--- config.mk ---
export PLATFORM = ihp-sg13g2
export DESIGN_NAME = tdm_demux4
export DESIGN_NICKNAME = d
export VERILOG_FILES = /design/src/rtl/tdm_demux4.sv
export SDC_FILE = /design/constraint.sdc
export NUM_CORES = 1
export LEC_CHECK = 0
export ABC_AREA = 1
export BUFFER_PORTS_ARGS = -buffer_cell sg13g2_buf_4
export CORE_MARGIN = 24
export CORE_UTILIZATION = 35
export DETAILED_ROUTE_END_ITERATION = 10
export GPL_TIMING_DRIVEN = 0
export HOLD_SLACK_MARGIN = 0.03
export SLEW_MARGIN = 20
export SYNTH_ARGS = -nofsm -noshare
export SYNTH_HDL_FRONTEND = slang
export SYNTH_SLANG_ARGS = --single-unit
--- constraint.sdc ---
create_clock -name clk -period 1.2 [get_ports clk]
set_input_delay 0.24 -clock clk [delete_from_list [all_inputs] [get_ports clk]]
set_output_delay 0.24 -clock clk [all_outputs]
set_load 0.05 [all_outputs]
--- src/rtl/tdm_demux4.sv ---
// rtl/tdm_demux4.sv - serial TDM demultiplexer, four WIDTH-bit channel slots per frame
module tdm_demux4 #(
    parameter int WIDTH = 8
) (
    input  logic                 clk,
    input  logic                 rst_n,
    input  logic                 in,
    input  logic                 frame,
    input  logic                 enable,
    output logic [4*WIDTH-1:0]   out,
    output logic [3:0]           valid,
    output logic                 frame_done,
    output logic                 sync_err,
    output logic                 locked
);
    localparam int BW = (WIDTH > 1) ? $clog2(WIDTH) : 1;
    localparam logic [BW-1:0] LAST_BIT = BW'(WIDTH - 1);
    localparam logic [BW-1:0] FIRST_NEXT = BW'(1);

    typedef enum logic {HUNT = 1'b0, RECV = 1'b1} state_t;

    state_t            state;
    logic [BW-1:0]     bit_cnt;
    logic [1:0]        ch_cnt;
    logic [WIDTH-1:0]  shift;

    // In RECV, both counters at zero means the previous frame closed and a frame start is due.
    logic expect_start;
    assign expect_start = (bit_cnt == '0) && (ch_cnt == 2'd0);
    assign locked = (state == RECV);

    always_ff @(posedge clk or negedge rst_n) begin
        if (!rst_n) begin
            state      <= HUNT;
            bit_cnt    <= '0;
            ch_cnt     <= 2'd0;
            shift      <= '0;
            out        <= '0;
            valid      <= 4'b0000;
            frame_done <= 1'b0;
            sync_err   <= 1'b0;
        end else begin
            valid      <= 4'b0000;
            frame_done <= 1'b0;
            sync_err   <= 1'b0;
            if (enable) begin
                case (state)
                    HUNT: begin
                        if (frame) begin
                            state   <= RECV;
                            shift   <= {{(WIDTH-1){1'b0}}, in};
                            bit_cnt <= FIRST_NEXT;
                            ch_cnt  <= 2'd0;
                        end
                    end
                    RECV: begin
                        if (expect_start) begin
                            if (frame) begin
                                shift   <= {{(WIDTH-1){1'b0}}, in};
                                bit_cnt <= FIRST_NEXT;
                            end else begin
                                sync_err <= 1'b1;
                                state    <= HUNT;
                            end
                        end else if (frame) begin
                            // Unexpected frame start: drop the partial slot and realign on this bit.
                            sync_err <= 1'b1;
                            shift    <= {{(WIDTH-1){1'b0}}, in};
                            bit_cnt  <= FIRST_NEXT;
                            ch_cnt   <= 2'd0;
                        end else begin
                            shift <= {shift[WIDTH-2:0], in};
                            if (bit_cnt == LAST_BIT) begin
                                out[ch_cnt*WIDTH +: WIDTH] <= {shift[WIDTH-2:0], in};
                                valid      <= 4'b0001 << ch_cnt;
                                frame_done <= (ch_cnt == 2'd3);
                                bit_cnt    <= '0;
                                ch_cnt     <= ch_cnt + 2'd1;
                            end else begin
                                bit_cnt <= bit_cnt + FIRST_NEXT;
                            end
                        end
                    end
                    default: state <= HUNT;
                endcase
            end
        end
    end
endmodule

==> results of run 1 <==
==> report_power, final <==
group / internal, mW / switching [mW] / total, mW
logic: 0.140 / 0.304 / 0.444
registers: 2.42 / 0.0569 / 2.47
clock network: 0.291 / 0.360 / 0.652
==> through the flow <==
step                cells  setup TNS, ps
floorplan             220              0
global placement      263           -103
detailed placement    276          -3030
CTS                   296              0
global route          303          -47.5
finish                303              0
==> worst max-delay path by stage <==
stage	endpoint	slack (ps)	cells past startpoint
floorplan	out[23]	30	9
global placement	out[21]	-20	8
detailed placement	out[22]	-190	9
CTS	out[23]	8	8
global route	out[23]	-40	9
finish	out[23]	70	9
==> routing by layer <==
metal,vias up,part of all wire [%]
Metal4,0,1.7
Metal3,25,50
Metal1,908,-
Metal5,-,0
Metal2,777,48
==> final cells by class <==
type,instances,area share [%]
buffer,7,2.43
clock buffer,9,2.69
clock inverter,6,0.672
inverter,21,2.46
multi-input combinational,142,24.3
sequential,50,50.5
timing repair buffer,68,17.0
==> sequential cells by signal, indices dropped and copies added, names as in the netlist <==
name / count
locked: 1
valid: 3
shift: 7
out: 32
sync_err: 1
frame_done: 1
ch_cnt: 2
bit_cnt: 3
==> cells by family after synthesis <==
group	count (synthesis)
buf+inv	28
flops	50
compound gates	42
simple gates	100
==> worst reg2reg max path: stages (launching register included) <==
cell and delay [ps]:
sg13g2_dfrbpq_2 210, sg13g2_inv_4 30, sg13g2_nor2_2 80, sg13g2_nand2_2 100, sg13g2_nor2b_2 90, sg13g2_nand3_1 110, sg13g2_buf_4 120, sg13g2_buf_16 70
sg13g2_buf_4 90, sg13g2_o21ai_1 100
==> cell usage after synthesis <==
cell type	n
sg13g2_nor3_1	2
sg13g2_inv_1	20
sg13g2_a21oi_1	6
sg13g2_nor2_2	2
sg13g2_and2_1	1
sg13g2_inv_4	1
sg13g2_nand2_1	60
sg13g2_buf_16	1
sg13g2_buf_4	4
sg13g2_dfrbpq_1	50
sg13g2_o21ai_1	36
sg13g2_nor2b_2	1
sg13g2_nor2_1	12
sg13g2_nand3_1	11
sg13g2_nand2b_1	4
sg13g2_buf_1	2
sg13g2_nor2b_1	1
sg13g2_nand2_2	6
==> what timing repair did <==
action                                  CTS  global route
setup buffers                             5             7
gates cloned                              0             0
resized for setup                         5             5
endpoints found under the setup margin   30            20
pin swaps                                 1             3
==> results.txt, run 1 <==
- Outcome: finished clean
- Well-tap cell count: 0
- Number of buffers inserted by hold repair at cts: 0
- The worst-case IR drop observed on VDD is 7.74 mV.
- In the routed design, unresolved DRC markers number 0.
- The root buffer cell chosen for the clock tree is sg13g2_buf_4.
- Placement Rows: 27
* Hold Violations, Final: 0
- Commonest non-fill, non-tap cell in the layout: sg13g2_nand2_1
- Summing all non-filler instances in the final layout gives an area of 4860 µm².
* Library cell appearing most often on the critical path: sg13g2_buf_4
- For hold timing, the worst endpoint is shift[0].
- Counting every net in the synthesized netlist gives 225.
- Area taken by flip-flops and latches: between 2000 and 2500 µm²
- The final critical path takes up 94.1% of the cycle.
- The floorplan step defined a die boundary enclosing 23400 µm².
- In this run, synthesis produced a sequential element count of 50.
* Count of unique library cells instantiated by Yosys: 18
- Routed vias/inst: 5.64
* Mean instance size in the synthesized netlist: approximately 18 µm²
* Cell Pwr Density: 734 nW/µm²
- Area growth from synthesis to layout: 25.8%
- The worst setup path is launched from a flop.
- The filler cells instantiated in the layout total 652.
- Reg-to-reg endpoint: out[23]
- Hold path depth: 3
- The die is between 150 and 200 µm tall.
- The H-tree was split into 3 levels.
* XOR/XNOR share of the synthesized area: 0%
- Max-Slew Margin vs Limit: 90.3%
- After detailed routing, the Metal3 layer carries 3870 µm of wire.
* Worst skew pair latency: 230 ps
* Area fraction of the dominant cell type after synthesis: 63.4%
- Based on the critical path, the design can be clocked at up to 885 MHz.
- Cells fill between 40% and 50% of the core in the end.
* Most used cells in the layout excluding fill and tap cells: sg13g2_nand2_1, sg13g2_buf_4, sg13g2_dfrbpq_1
* Sum of net half-perimeters after detailed placement: 5760 µm
* Synthesis warning total: 1
- All-Layer GR Usage: 4.58%
- The global routing stage identified its most utilized layer as Metal2.
* Post-layout total power: ~3.6 mW
* Sum of routed wire segments on Metal2: 3690 µm
- Number of max-cap violations: 0
* Number of optimization iterations in the first detailed-route pass: 4
- Initial core utilization: 36.2%
- Leakage power figure: 388 nW
- Fraction of final layout cells sized beyond drive strength 1: between 20% and 30%
- Number of max-fanout violations in the final report: 0
* Arrival time reported for the critical path endpoint: 1230 ps
- Of all nets on the critical path, the largest fanout is 8.
* Number of antenna violations at the first check in global routing: 0
* Number of buffer and inverter instances along the worst setup path: 4
- Clock tree from TritonCTS: built
- For this run, global-route usage on Metal4 was measured as 0%.
* Largest family of logic cells by synthesized area: simple AND/OR/NAND/NOR gates
* Core Footprint: ~11000 µm²
- The number of cells on the worst reg-to-reg path is 9.
* Pre-CTS setup slack: -189 ps
- Placer congestion estimate: 0.516
- For this run, global-route usage on Metal3 was measured as 8.19%.
- For flop-to-flop paths, the worst setup slack is 70 ps.
- Counting I/O delays and the setup requirement, the final critical path takes 1130 ps.
* Final WS setup: 70.6 ps
- After synthesis, flip-flops and latches occupy 63.4% of the total area.
* Share of cell area taken by muxes after synthesis: 0%
* Maximum root-to-sink buffer count: 2
* CP startpoint: locked
- 44 I/O pins were placed.
* Max-slew violations: 0
- Category of the critical setup timing path: reg -> reg
- The first global-routing pass estimated 11800 µm of wire.
- Family of cells with the greatest summed delay on the critical path: simple AND/OR/NAND/NOR gates
- Once detail routing completed, the nets flagged for antenna violations numbered 0.
- The tightest min-delay check is of the in -> reg type.
- Detailed routing inserted a total of 1710 vias.
* Setup-violating endpoint count in the final report: 0
- Critical Path End Type: flop
- Count of buffers inserted at the top-level ports: 43
* Endpoint required time on the critical path: 1300 ps
- CP cell instances: inv_4 -> nor2_2 -> nand2_2 -> nor2b_2 -> nand3_1 -> buf_4 -> buf_16 -> buf_4 -> o21ai_1
* Compound-Gate Fraction of Synth Area: 9.86%
- Final hold analysis gives a worst-case slack of just under 200 ps.
- CTS clock-pin slew for the worst setup and hold paths: ~50 ps
- Cell count after synthesis: between 200 and 250
- Yosys top cell by area: sg13g2_dfrbpq_1
- Number of nets in the finished design: 304
- Total CTS buffers: 9
- The worst hold path begins at in.
- Die span in x: 153 µm
- WL Metal4: 133 µm
- Routed WL per cell: roughly 25 µm
* Final antenna diode count: 0
- Max incr delay on CP: 210 ps
- Entering global routing, the biggest net connects 9 pins.
- Between clock sinks in the finished design, the worst skew comes to 5.76 ps.
* Vias in the first global route: 1759
- The cell area that synthesis handed to floorplanning was about 3900 µm².
* Final global-route overflow total: 0
* Largest cells by area after synthesis: sg13g2_dfrbpq_1, sg13g2_nand2_1, sg13g2_o21ai_1
- In this run the cell area measured after placement is ~4600 µm².
- Global routing used between 10% and 20% of the available Metal2 tracks.
- Setup repair after global routing could not meet its margin everywhere.
- Slowest cell on crit path: sg13g2_dfrbpq_2
* Total clock sinks: 50
- 1st-iter DRT viols: 74
- Summing the areas of all and, or, nand and nor instances in the mapped netlist gives 20.6% of the synthesized area.
- For the pin with the worst max-slew slack, the measured transition is 242 ps.
- Area of the multi-input gates: 1180 µm²
* Source of the worst register-to-register timing path: locked
- Summed over all layers, the routed wires come to 7700 µm.
(Power assumes the default switching activity.)
==> run 2, diff against run 1 <==
--- a/config.mk
+++ b/config.mk
@@ -8,10 +8,11 @@
 export ABC_AREA = 1
 export BUFFER_PORTS_ARGS = -buffer_cell sg13g2_buf_4
 export CORE_MARGIN = 24
-export CORE_UTILIZATION = 35
+export CORE_UTILIZATION = 54
 export DETAILED_ROUTE_END_ITERATION = 10
 export GPL_TIMING_DRIVEN = 0
 export HOLD_SLACK_MARGIN = 0.03
+export PLACE_DENSITY = 0.8
 export SLEW_MARGIN = 20
 export SYNTH_ARGS = -nofsm -noshare
 export SYNTH_HDL_FRONTEND = slang
==> run 2 against run 1 <==
Clock power fell by 0.6%. Critical endpoint is now out[15]. Register-to-register slack barely moved. Power rose by 0.60%. Final cell count rose by 1.3%. Critical path type unchanged. Final area rose by 1.0%. Die area fell by 25%. Highest routed layer unchanged.
==> results.txt, run 2 (synthesis results as in run 1) <==
* Outcome: finished clean
* VDD IR-drop max: 9.30 mV (+20%)
* Most used cells in the layout excluding fill and tap cells: sg13g2_nand2_1, sg13g2_buf_4, sg13g2_dfrbpq_1
- Max-Slew Margin vs Limit: 90.3% (about the same)
* Category of the critical setup timing path: reg -> reg
* Placement Rows: 21 (-22%)
- Area growth from synthesis to layout: 27.1%
- Ranked by flip-flop count, first place goes to out.
- The global placement routability congestion came to 0.519 (+0.70%).
- Endpoint required time on the critical path: 1300 ps (about the same)
- Largest driver fanout on the critical path: 8 (unchanged)
- CTS Root Buffer Type: sg13g2_buf_4
- The die area was 17600 µm² (-25%).
* Die Span Y: 133 µm (-13%)
* Cell Pwr Density: 731 nW/µm² (-0.44%)
- Routed vias/inst: 5.83 (+3.4%)
- The clock latency on the worst-skew pair was 230 ps (about the same).
- Total via count in the routed design: 1791 (+4.7%)
* Final routed DRC violation total: 0 (unchanged)
- The slew at the pin closest to its max-slew limit is 243 ps (+0.286 ps).
* First-pass GRT wire length: 11800 µm (-0.55%)
* Leakage power figure: 146 nW (-62%)
- The max capacitance violation total is 0 (unchanged).
* Startpoint type of the worst setup path: flop
- The number of buffers between clock root and the deepest sink came to 2 (unchanged).
- CTS clock-pin slew for the worst setup and hold paths: 50 ps (about the same)
- Max Clock Skew: 4.95 ps (-0.817 ps)
* Hold Violations, Final: 0 (unchanged)
* Fmax: 881 MHz (-0.45%)
* Commonest non-fill, non-tap cell in the layout: sg13g2_nand2_1
- The max-fanout violation count came to 0 (unchanged).
- The final-layout setup total negative slack came to 0 ps (unchanged).
* H-tree depth reported by CTS: 3 (unchanged)
- The largest registers in the layout are out: 32 flops, shift: 7 flops.
- The count of antenna diodes in the layout came to 0 (unchanged).
* Total CTS buffers: 9 (unchanged)
* Utilization after layout: 73.2% (+28 points)
* Number of nets in the finished design: 308 (+1.3%)
* Fraction of final layout cells sized beyond drive strength 1: 24.4% (-0.65 points)
* 1st-iter DRT viols: 113 (+53%)
- Critical Path End Type: flop
* Post-Route WL: 7840 µm (+1.8%)
* All-Layer GR Usage: 6.12% (+1.5 points)
- The count of buffers inserted at the top-level ports was 43 (unchanged).
- Sum of net half-perimeters after detailed placement: 5760 µm (about the same)
- Arrival time reported for the critical path endpoint: 1240 ps (about the same)
- Final critical-path share of the clock period: 94.5% (+0.42 points)
* Number of nets with antenna violations after routing: 0 (unchanged)
* Core Footprint: 6710 µm² (-37%)
* Well-tap cell count: 0 (unchanged)
- The routed length per instance came to 25.5 µm (+0.48%).
- Number of flip-flops in the largest register: 32 (unchanged)
* Hold Crit Class: in -> reg
- Worst Hold Margin: 192 ps (-0.882 ps)
* Number of optimization iterations in the first detailed-route pass: 4 (unchanged)
- Vias in the first global route: 1715 (-2.5%)
* Min Clock Period, post-route: 1130 ps (+5.09 ps)
- TritonCTS built the clock tree.
- Max-slew violations: 0 (unchanged)
* Die span in x: 133 µm (-13%)
- The clock sink total came to 50 (unchanged).
* Setup-violating endpoint count in the final report: 0 (unchanged)
- The starting density of the core came to 57.6% (+21 points).
* I/O pin count: 44 (unchanged)
* Number of antenna violations at the first check in global routing: 0 (unchanged)
- Final global-route overflow total: 0 (unchanged)
- Pin count of the biggest net entering global routing: 9 (unchanged)
## run 2: cell types whose count changed in the layout (fill, tap and decap cells not counted)
cell          change
sg13g2_buf_1      +5
sg13g2_buf_2      -2
sg13g2_buf_8      +2
sg13g2_buf_4      -1
## run 2: repair_timing
| item | 4_1_cts | 5_1_grt |
|---|---|---|
| resized for setup | 5 | 6 |
| pin swaps | 1 | 5 |
| setup buffers | 4 | 12 |
| hold buffers | 0 | 0 |
| setup endpoints to repair | 28 | 27 |
## run 2: final cells by class
| cell class | count | area, µm² |
|---|---|---|
| Clock buffer | 9 | 131 |
| Fill cell | 307 | 1790 |
| Multi-Input combinational cell | 142 | 1180 |
| Buffer | 7 | 127 |
| Clock inverter | 6 | 32.7 |
| Inverter | 21 | 120 |
| Sequential cell | 50 | 2450 |
| Timing Repair Buffer | 72 | 867 |
## run 2: final timing paths
path | from | end | slack [ps] | depth (start not counted)
min in group asynchronous | rst_n | valid[1] | 350 | 2
setup / recovery | bit_cnt[0] | out[15] | 70 | 9
max in group asynchronous | rst_n | out[19] | 320 | 4
hold reg to reg | out[29] | out[29] | 290 | 2
setup reg to reg | bit_cnt[0] | out[15] | 70 | 9
hold / removal | in | shift[0] | 190 | 3
## run 2: critical path, cell delays in order, from the launching register on
cell             delay, ps
sg13g2_dfrbpq_2        200
sg13g2_nand2_2          70
sg13g2_nor2_2           60
sg13g2_nor2b_2         150
sg13g2_buf_1           100
sg13g2_buf_1            80
sg13g2_nand2_2          50
sg13g2_buf_4            80
sg13g2_buf_2           110
sg13g2_o21ai_1          90
## run 2: metrics by stage
step / instance area, µm² / total power, mW / instances / setup slack, ps
2_1_floorplan: 3860 / 2.76 / 220 / 28.2
3_3_place_gp: 4490 / 2.92 / 263 / 25.7
3_5_place_dp: 4580 / 2.94 / 276 / -144
4_1_cts: 4780 / 3.58 / 295 / 4.96
5_1_grt: 4910 / 3.72 / 307 / -13.5
6_report: 4910 / 3.59 / 307 / 65.6
## run 2: routing by layer
metal	vias to the layer above	track usage (%)	routed length, µm	part of all wire, %
Metal1	917	-	-	-
Metal5	-	0	0	0
Metal3	46	9.24	3390	43
Metal4	0	0	189	2.4
Metal2	828	16.0	4250	54
## run 2: where the power goes
group	switching, mW	total, mW	internal [mW]
combinational	0.313	0.466	0.152
clock	0.357	0.648	0.291
sequential	0.0594	2.48	2.42
total	0.730	3.59	2.86
==> run 3, diff against run 2 <==
--- a/config.mk
+++ b/config.mk
@@ -7,12 +7,14 @@
 export LEC_CHECK = 0
 export ABC_AREA = 1
 export BUFFER_PORTS_ARGS = -buffer_cell sg13g2_buf_4
+export CELL_PAD_IN_SITES_DETAIL_PLACEMENT = 1
+export CELL_PAD_IN_SITES_GLOBAL_PLACEMENT = 2
 export CORE_MARGIN = 24
-export CORE_UTILIZATION = 54
+export CORE_UTILIZATION = 36
 export DETAILED_ROUTE_END_ITERATION = 10
 export GPL_TIMING_DRIVEN = 0
 export HOLD_SLACK_MARGIN = 0.03
-export PLACE_DENSITY = 0.8
+export PLACE_DENSITY_LB_ADDON = 0.1
 export SLEW_MARGIN = 20
 export SYNTH_ARGS = -nofsm -noshare
 export SYNTH_HDL_FRONTEND = slang
==> run 3 against run 2 <==
Maximum frequency is 4.3% higher. Global-route usage fell by 0.90 points. Non-clock buffer count is 3 lower. Sequential share of layout area increased by 0.47 points. Flip-flop and latch count stayed put. Sequential power hardly changed. Highest routed layer unchanged.
==> results.txt, run 3 (synthesis results as in run 1) <==
- The global placement routability congestion was 0.494 (-5.0%).
* Final antenna diode count: 0 (unchanged)
- The placed cell area came to 4580 µm² (unchanged).
* VDD IR-drop max: 10.4 mV (+12%)
- The max-fanout violation count was 0 (unchanged).
- The routed length per instance was 28.1 µm (+10%).
* All-Layer GR Usage: 5.22% (-0.90 points)
* Maximum root-to-sink buffer count: 2 (unchanged)
- Routed vias/inst: 5.59 (-4.1%)
- CTS Root Buffer Type: sg13g2_buf_4
- Register containing the most flip-flops in the final layout: out
* I/O pin count: 44 (unchanged)
- Fin cells: 304 (-0.98%)
- Max-slew violations: 0 (unchanged)
- The Metal3 layer usage reported by global route was 8.72% (-0.52 points).
* Cell Pwr Density: 745 nW/µm² (+1.9%)
* First-pass GRT wire length: 13200 µm (+12%)
- The detailed-route via count came to 1700 (-5.1%).
- CP startpoint: bit_cnt[0]
- Slowest cell on crit path: sg13g2_dfrbpq_2
- The worst setup path is launched from a flop.
- The number of instances on the worst hold path was 3 (unchanged).
- The violation count after the first detailed-routing iteration came to 103 (-8.8%).
- The signal on the critical path passes through nand2_2 -> nor2_2 -> nor2b_2 -> buf_1 -> nand2_2 -> buf_4 -> buf_2 -> o21ai_1.
* Setup-violating endpoint count in the final report: 0 (unchanged)
* Total CTS buffers: 9 (unchanged)
- The final critical-path share of the clock period was 90.6% (-3.9 points).
* Hold Crit Class: in -> reg
- The worst max-slew margin expressed relative to the limit came to 89.7% (-0.64 points).
- Endpoint required time on the critical path: 1310 ps (about the same)
- The delay contributed by the slowest stage of the critical path was 200 ps (about the same).
- The horizontal extent of the die is 152 µm (+14%).
* Total clock sinks: 50 (unchanged)
* Global routing Metal4 resource utilization: 0% (unchanged)
- Number of antenna violations at the first check in global routing: 0 (unchanged)
- The slew at the pin closest to its max-slew limit was 259 ps (+16.0 ps).
- The residual antenna-violating net count after detailed routing came to 0 (unchanged).
* Sum of net half-perimeters after detailed placement: 6330 µm (+9.9%)
* Register-to-Register Setup Slack: 110 ps (+50 ps)
- The hold slack was 189 ps (-2.30 ps).
- Vias in the first global route: 1867 (+8.9%)
- Number of nets in the finished design: 305 (-0.97%)
- The clock period minus final worst setup slack is 1090 ps (-46.8 ps).
* Final global-route overflow total: 0 (unchanged)
- Number of buffers inserted by hold repair at cts: 0 (unchanged)
- The total DRC errors in the routed layout is 0 (unchanged).
- Library cell appearing most often on the critical path: sg13g2_nand2_2
- The number of placed instances with taps included came to 276 (unchanged).
- Area growth from synthesis to layout: 26.0%
* Commonest non-fill, non-tap cell in the layout: sg13g2_nand2_1
* Die Span Y: 152 µm (+14%)
- R2R depth: 8 (-1)
* Core Footprint: 10100 µm² (+51%)
- Most used routing layer: Metal2
* Placement Rows: 26 (+24%)
- The clock-pin slew of the registers on the worst-case setup and hold paths is 60 ps (about the same).
- The max capacitance violation total is 0 (unchanged).
- The worst register-to-register path begins at bit_cnt[0].
- Fmax: 919 MHz (+4.3%)
* Area taken by flip-flops and latches: 2450 µm² (unchanged)
- Pin count of the biggest net entering global routing: 9 (unchanged)
- Outcome: finished clean
- Reg-to-reg endpoint: out[15]
- The worst setup path is of the reg -> reg kind.
* Biggest regs: out: 32 flops, shift: 7 flops
- Metal2 demand-to-capacity share in global routing: 12.6% (-3.4 points)
- The multi-input logic area came to 1180 µm² (unchanged).
- The worst setup path is captured at a flop.
* Count of buffers inserted at the top-level ports: 43 (unchanged)
- The first-pass detailed-route iteration total was 4 (unchanged).
* Most used cells in the layout excluding fill and tap cells: sg13g2_nand2_1, sg13g2_buf_4, sg13g2_dfrbpq_1
- The number of flip-flops under the largest register name is 32 (unchanged).
- Well-tap cell count: 0 (unchanged)
* Max Clock Skew: 9.17 ps (+4.23 ps)
- Post-Route WL: 8540 µm (+9.0%)
- Leakage power figure: 332 nW (+130%)
- The filler cell count is 692 (+130%).
- The post-route standard cell area excluding fillers is 4870 µm² (-0.92%).
- The worst endpoint data arrival time came to 1190 ps (-50 ps).
- Worst skew pair latency: 240 ps (about the same)
- Die ar.: 23000 µm² (+31%)
- The depth of the CTS H-tree was 3 (unchanged).
* Fraction of final layout cells sized beyond drive strength 1: 24.7% (+0.24 points)
- Worst Setup EP: out[15]
* Largest driver fanout on the critical path: 8 (unchanged)
* Clock tree from TritonCTS: built
- Initial core utilization: 38.1% (-20 points)
* Hold Violations, Final: 0 (unchanged)
==> run 3: changes by cell type in the layout (fill, tap and decap cells not counted) <==
cell,previous run,this run
sg13g2_buf_4,57,58
sg13g2_buf_8,2,0
sg13g2_buf_2,1,2
sg13g2_buf_1,27,24
==> run 3: final cells by class <==
class                   instances  share of cell area, %
repair buffers                 69                   17.1
flip-flops and latches         50                   50.4
clock inverters                 6                  0.671
multi-input cells             142                   24.2
inverters                      21                   2.46
plain buffers                   7                   2.42
clock buffers                   9                   2.68
==> run 3: worst min-delay path by stage <==
stage / startpoint / to / slack (ps)
after global routing: in / shift[0] / 180
after floorplan: shift[6] / shift[6] / 270
after detailed placement: shift[6] / shift[6] / 280
after CTS: in / shift[0] / 180
after global placement: shift[6] / shift[6] / 280
final: in / shift[0] / 190
==> run 3: metal layers <==
layer / vias to the layer above / wire length [µm]
Metal3: 8 / 3960
Metal2: 780 / 4580
Metal5: - / 0
Metal1: 912 / -
Metal4: 0 / 11
==> run 3: critical path: cells and delay by family, from the launching register on <==
kind / cells / cell delay, ps
DFF: 1 / 200
and+or+nand+nor: 4 / 340
AOI/OAI and AO/OA: 1 / 100
buffers and inverters: 3 / 300
==> run 3: repair_timing <==
item	CTS	global route
pin swaps	5	5
setup buffers	6	7
gates resized for setup	4	4
setup endpoints to repair	32	20
==> run 3: metrics by stage <==
stage | utilization, % | TNS [ps] | setup slack [ps] | power [mW]
2_1_floorplan | - | 0 | 28.2 | 2.76
3_3_place_gp | 44.2 | -8.95 | -4.58 | 2.95
3_5_place_dp | 45.2 | -3910 | -187 | 2.97
4_1_cts | 47.3 | 0 | 8.62 | 3.64
5_1_grt | 48.0 | -4.50 | -4.50 | 3.78
6_report | 48.0 | 0 | 112 | 3.62
==> run 3: report_power, final <==
group / switching, mW / internal [mW]
sequential: 0.0561 / 2.41
combinational: 0.327 / 0.152
clock: 0.382 / 0.292
total: 0.765 / 2.86
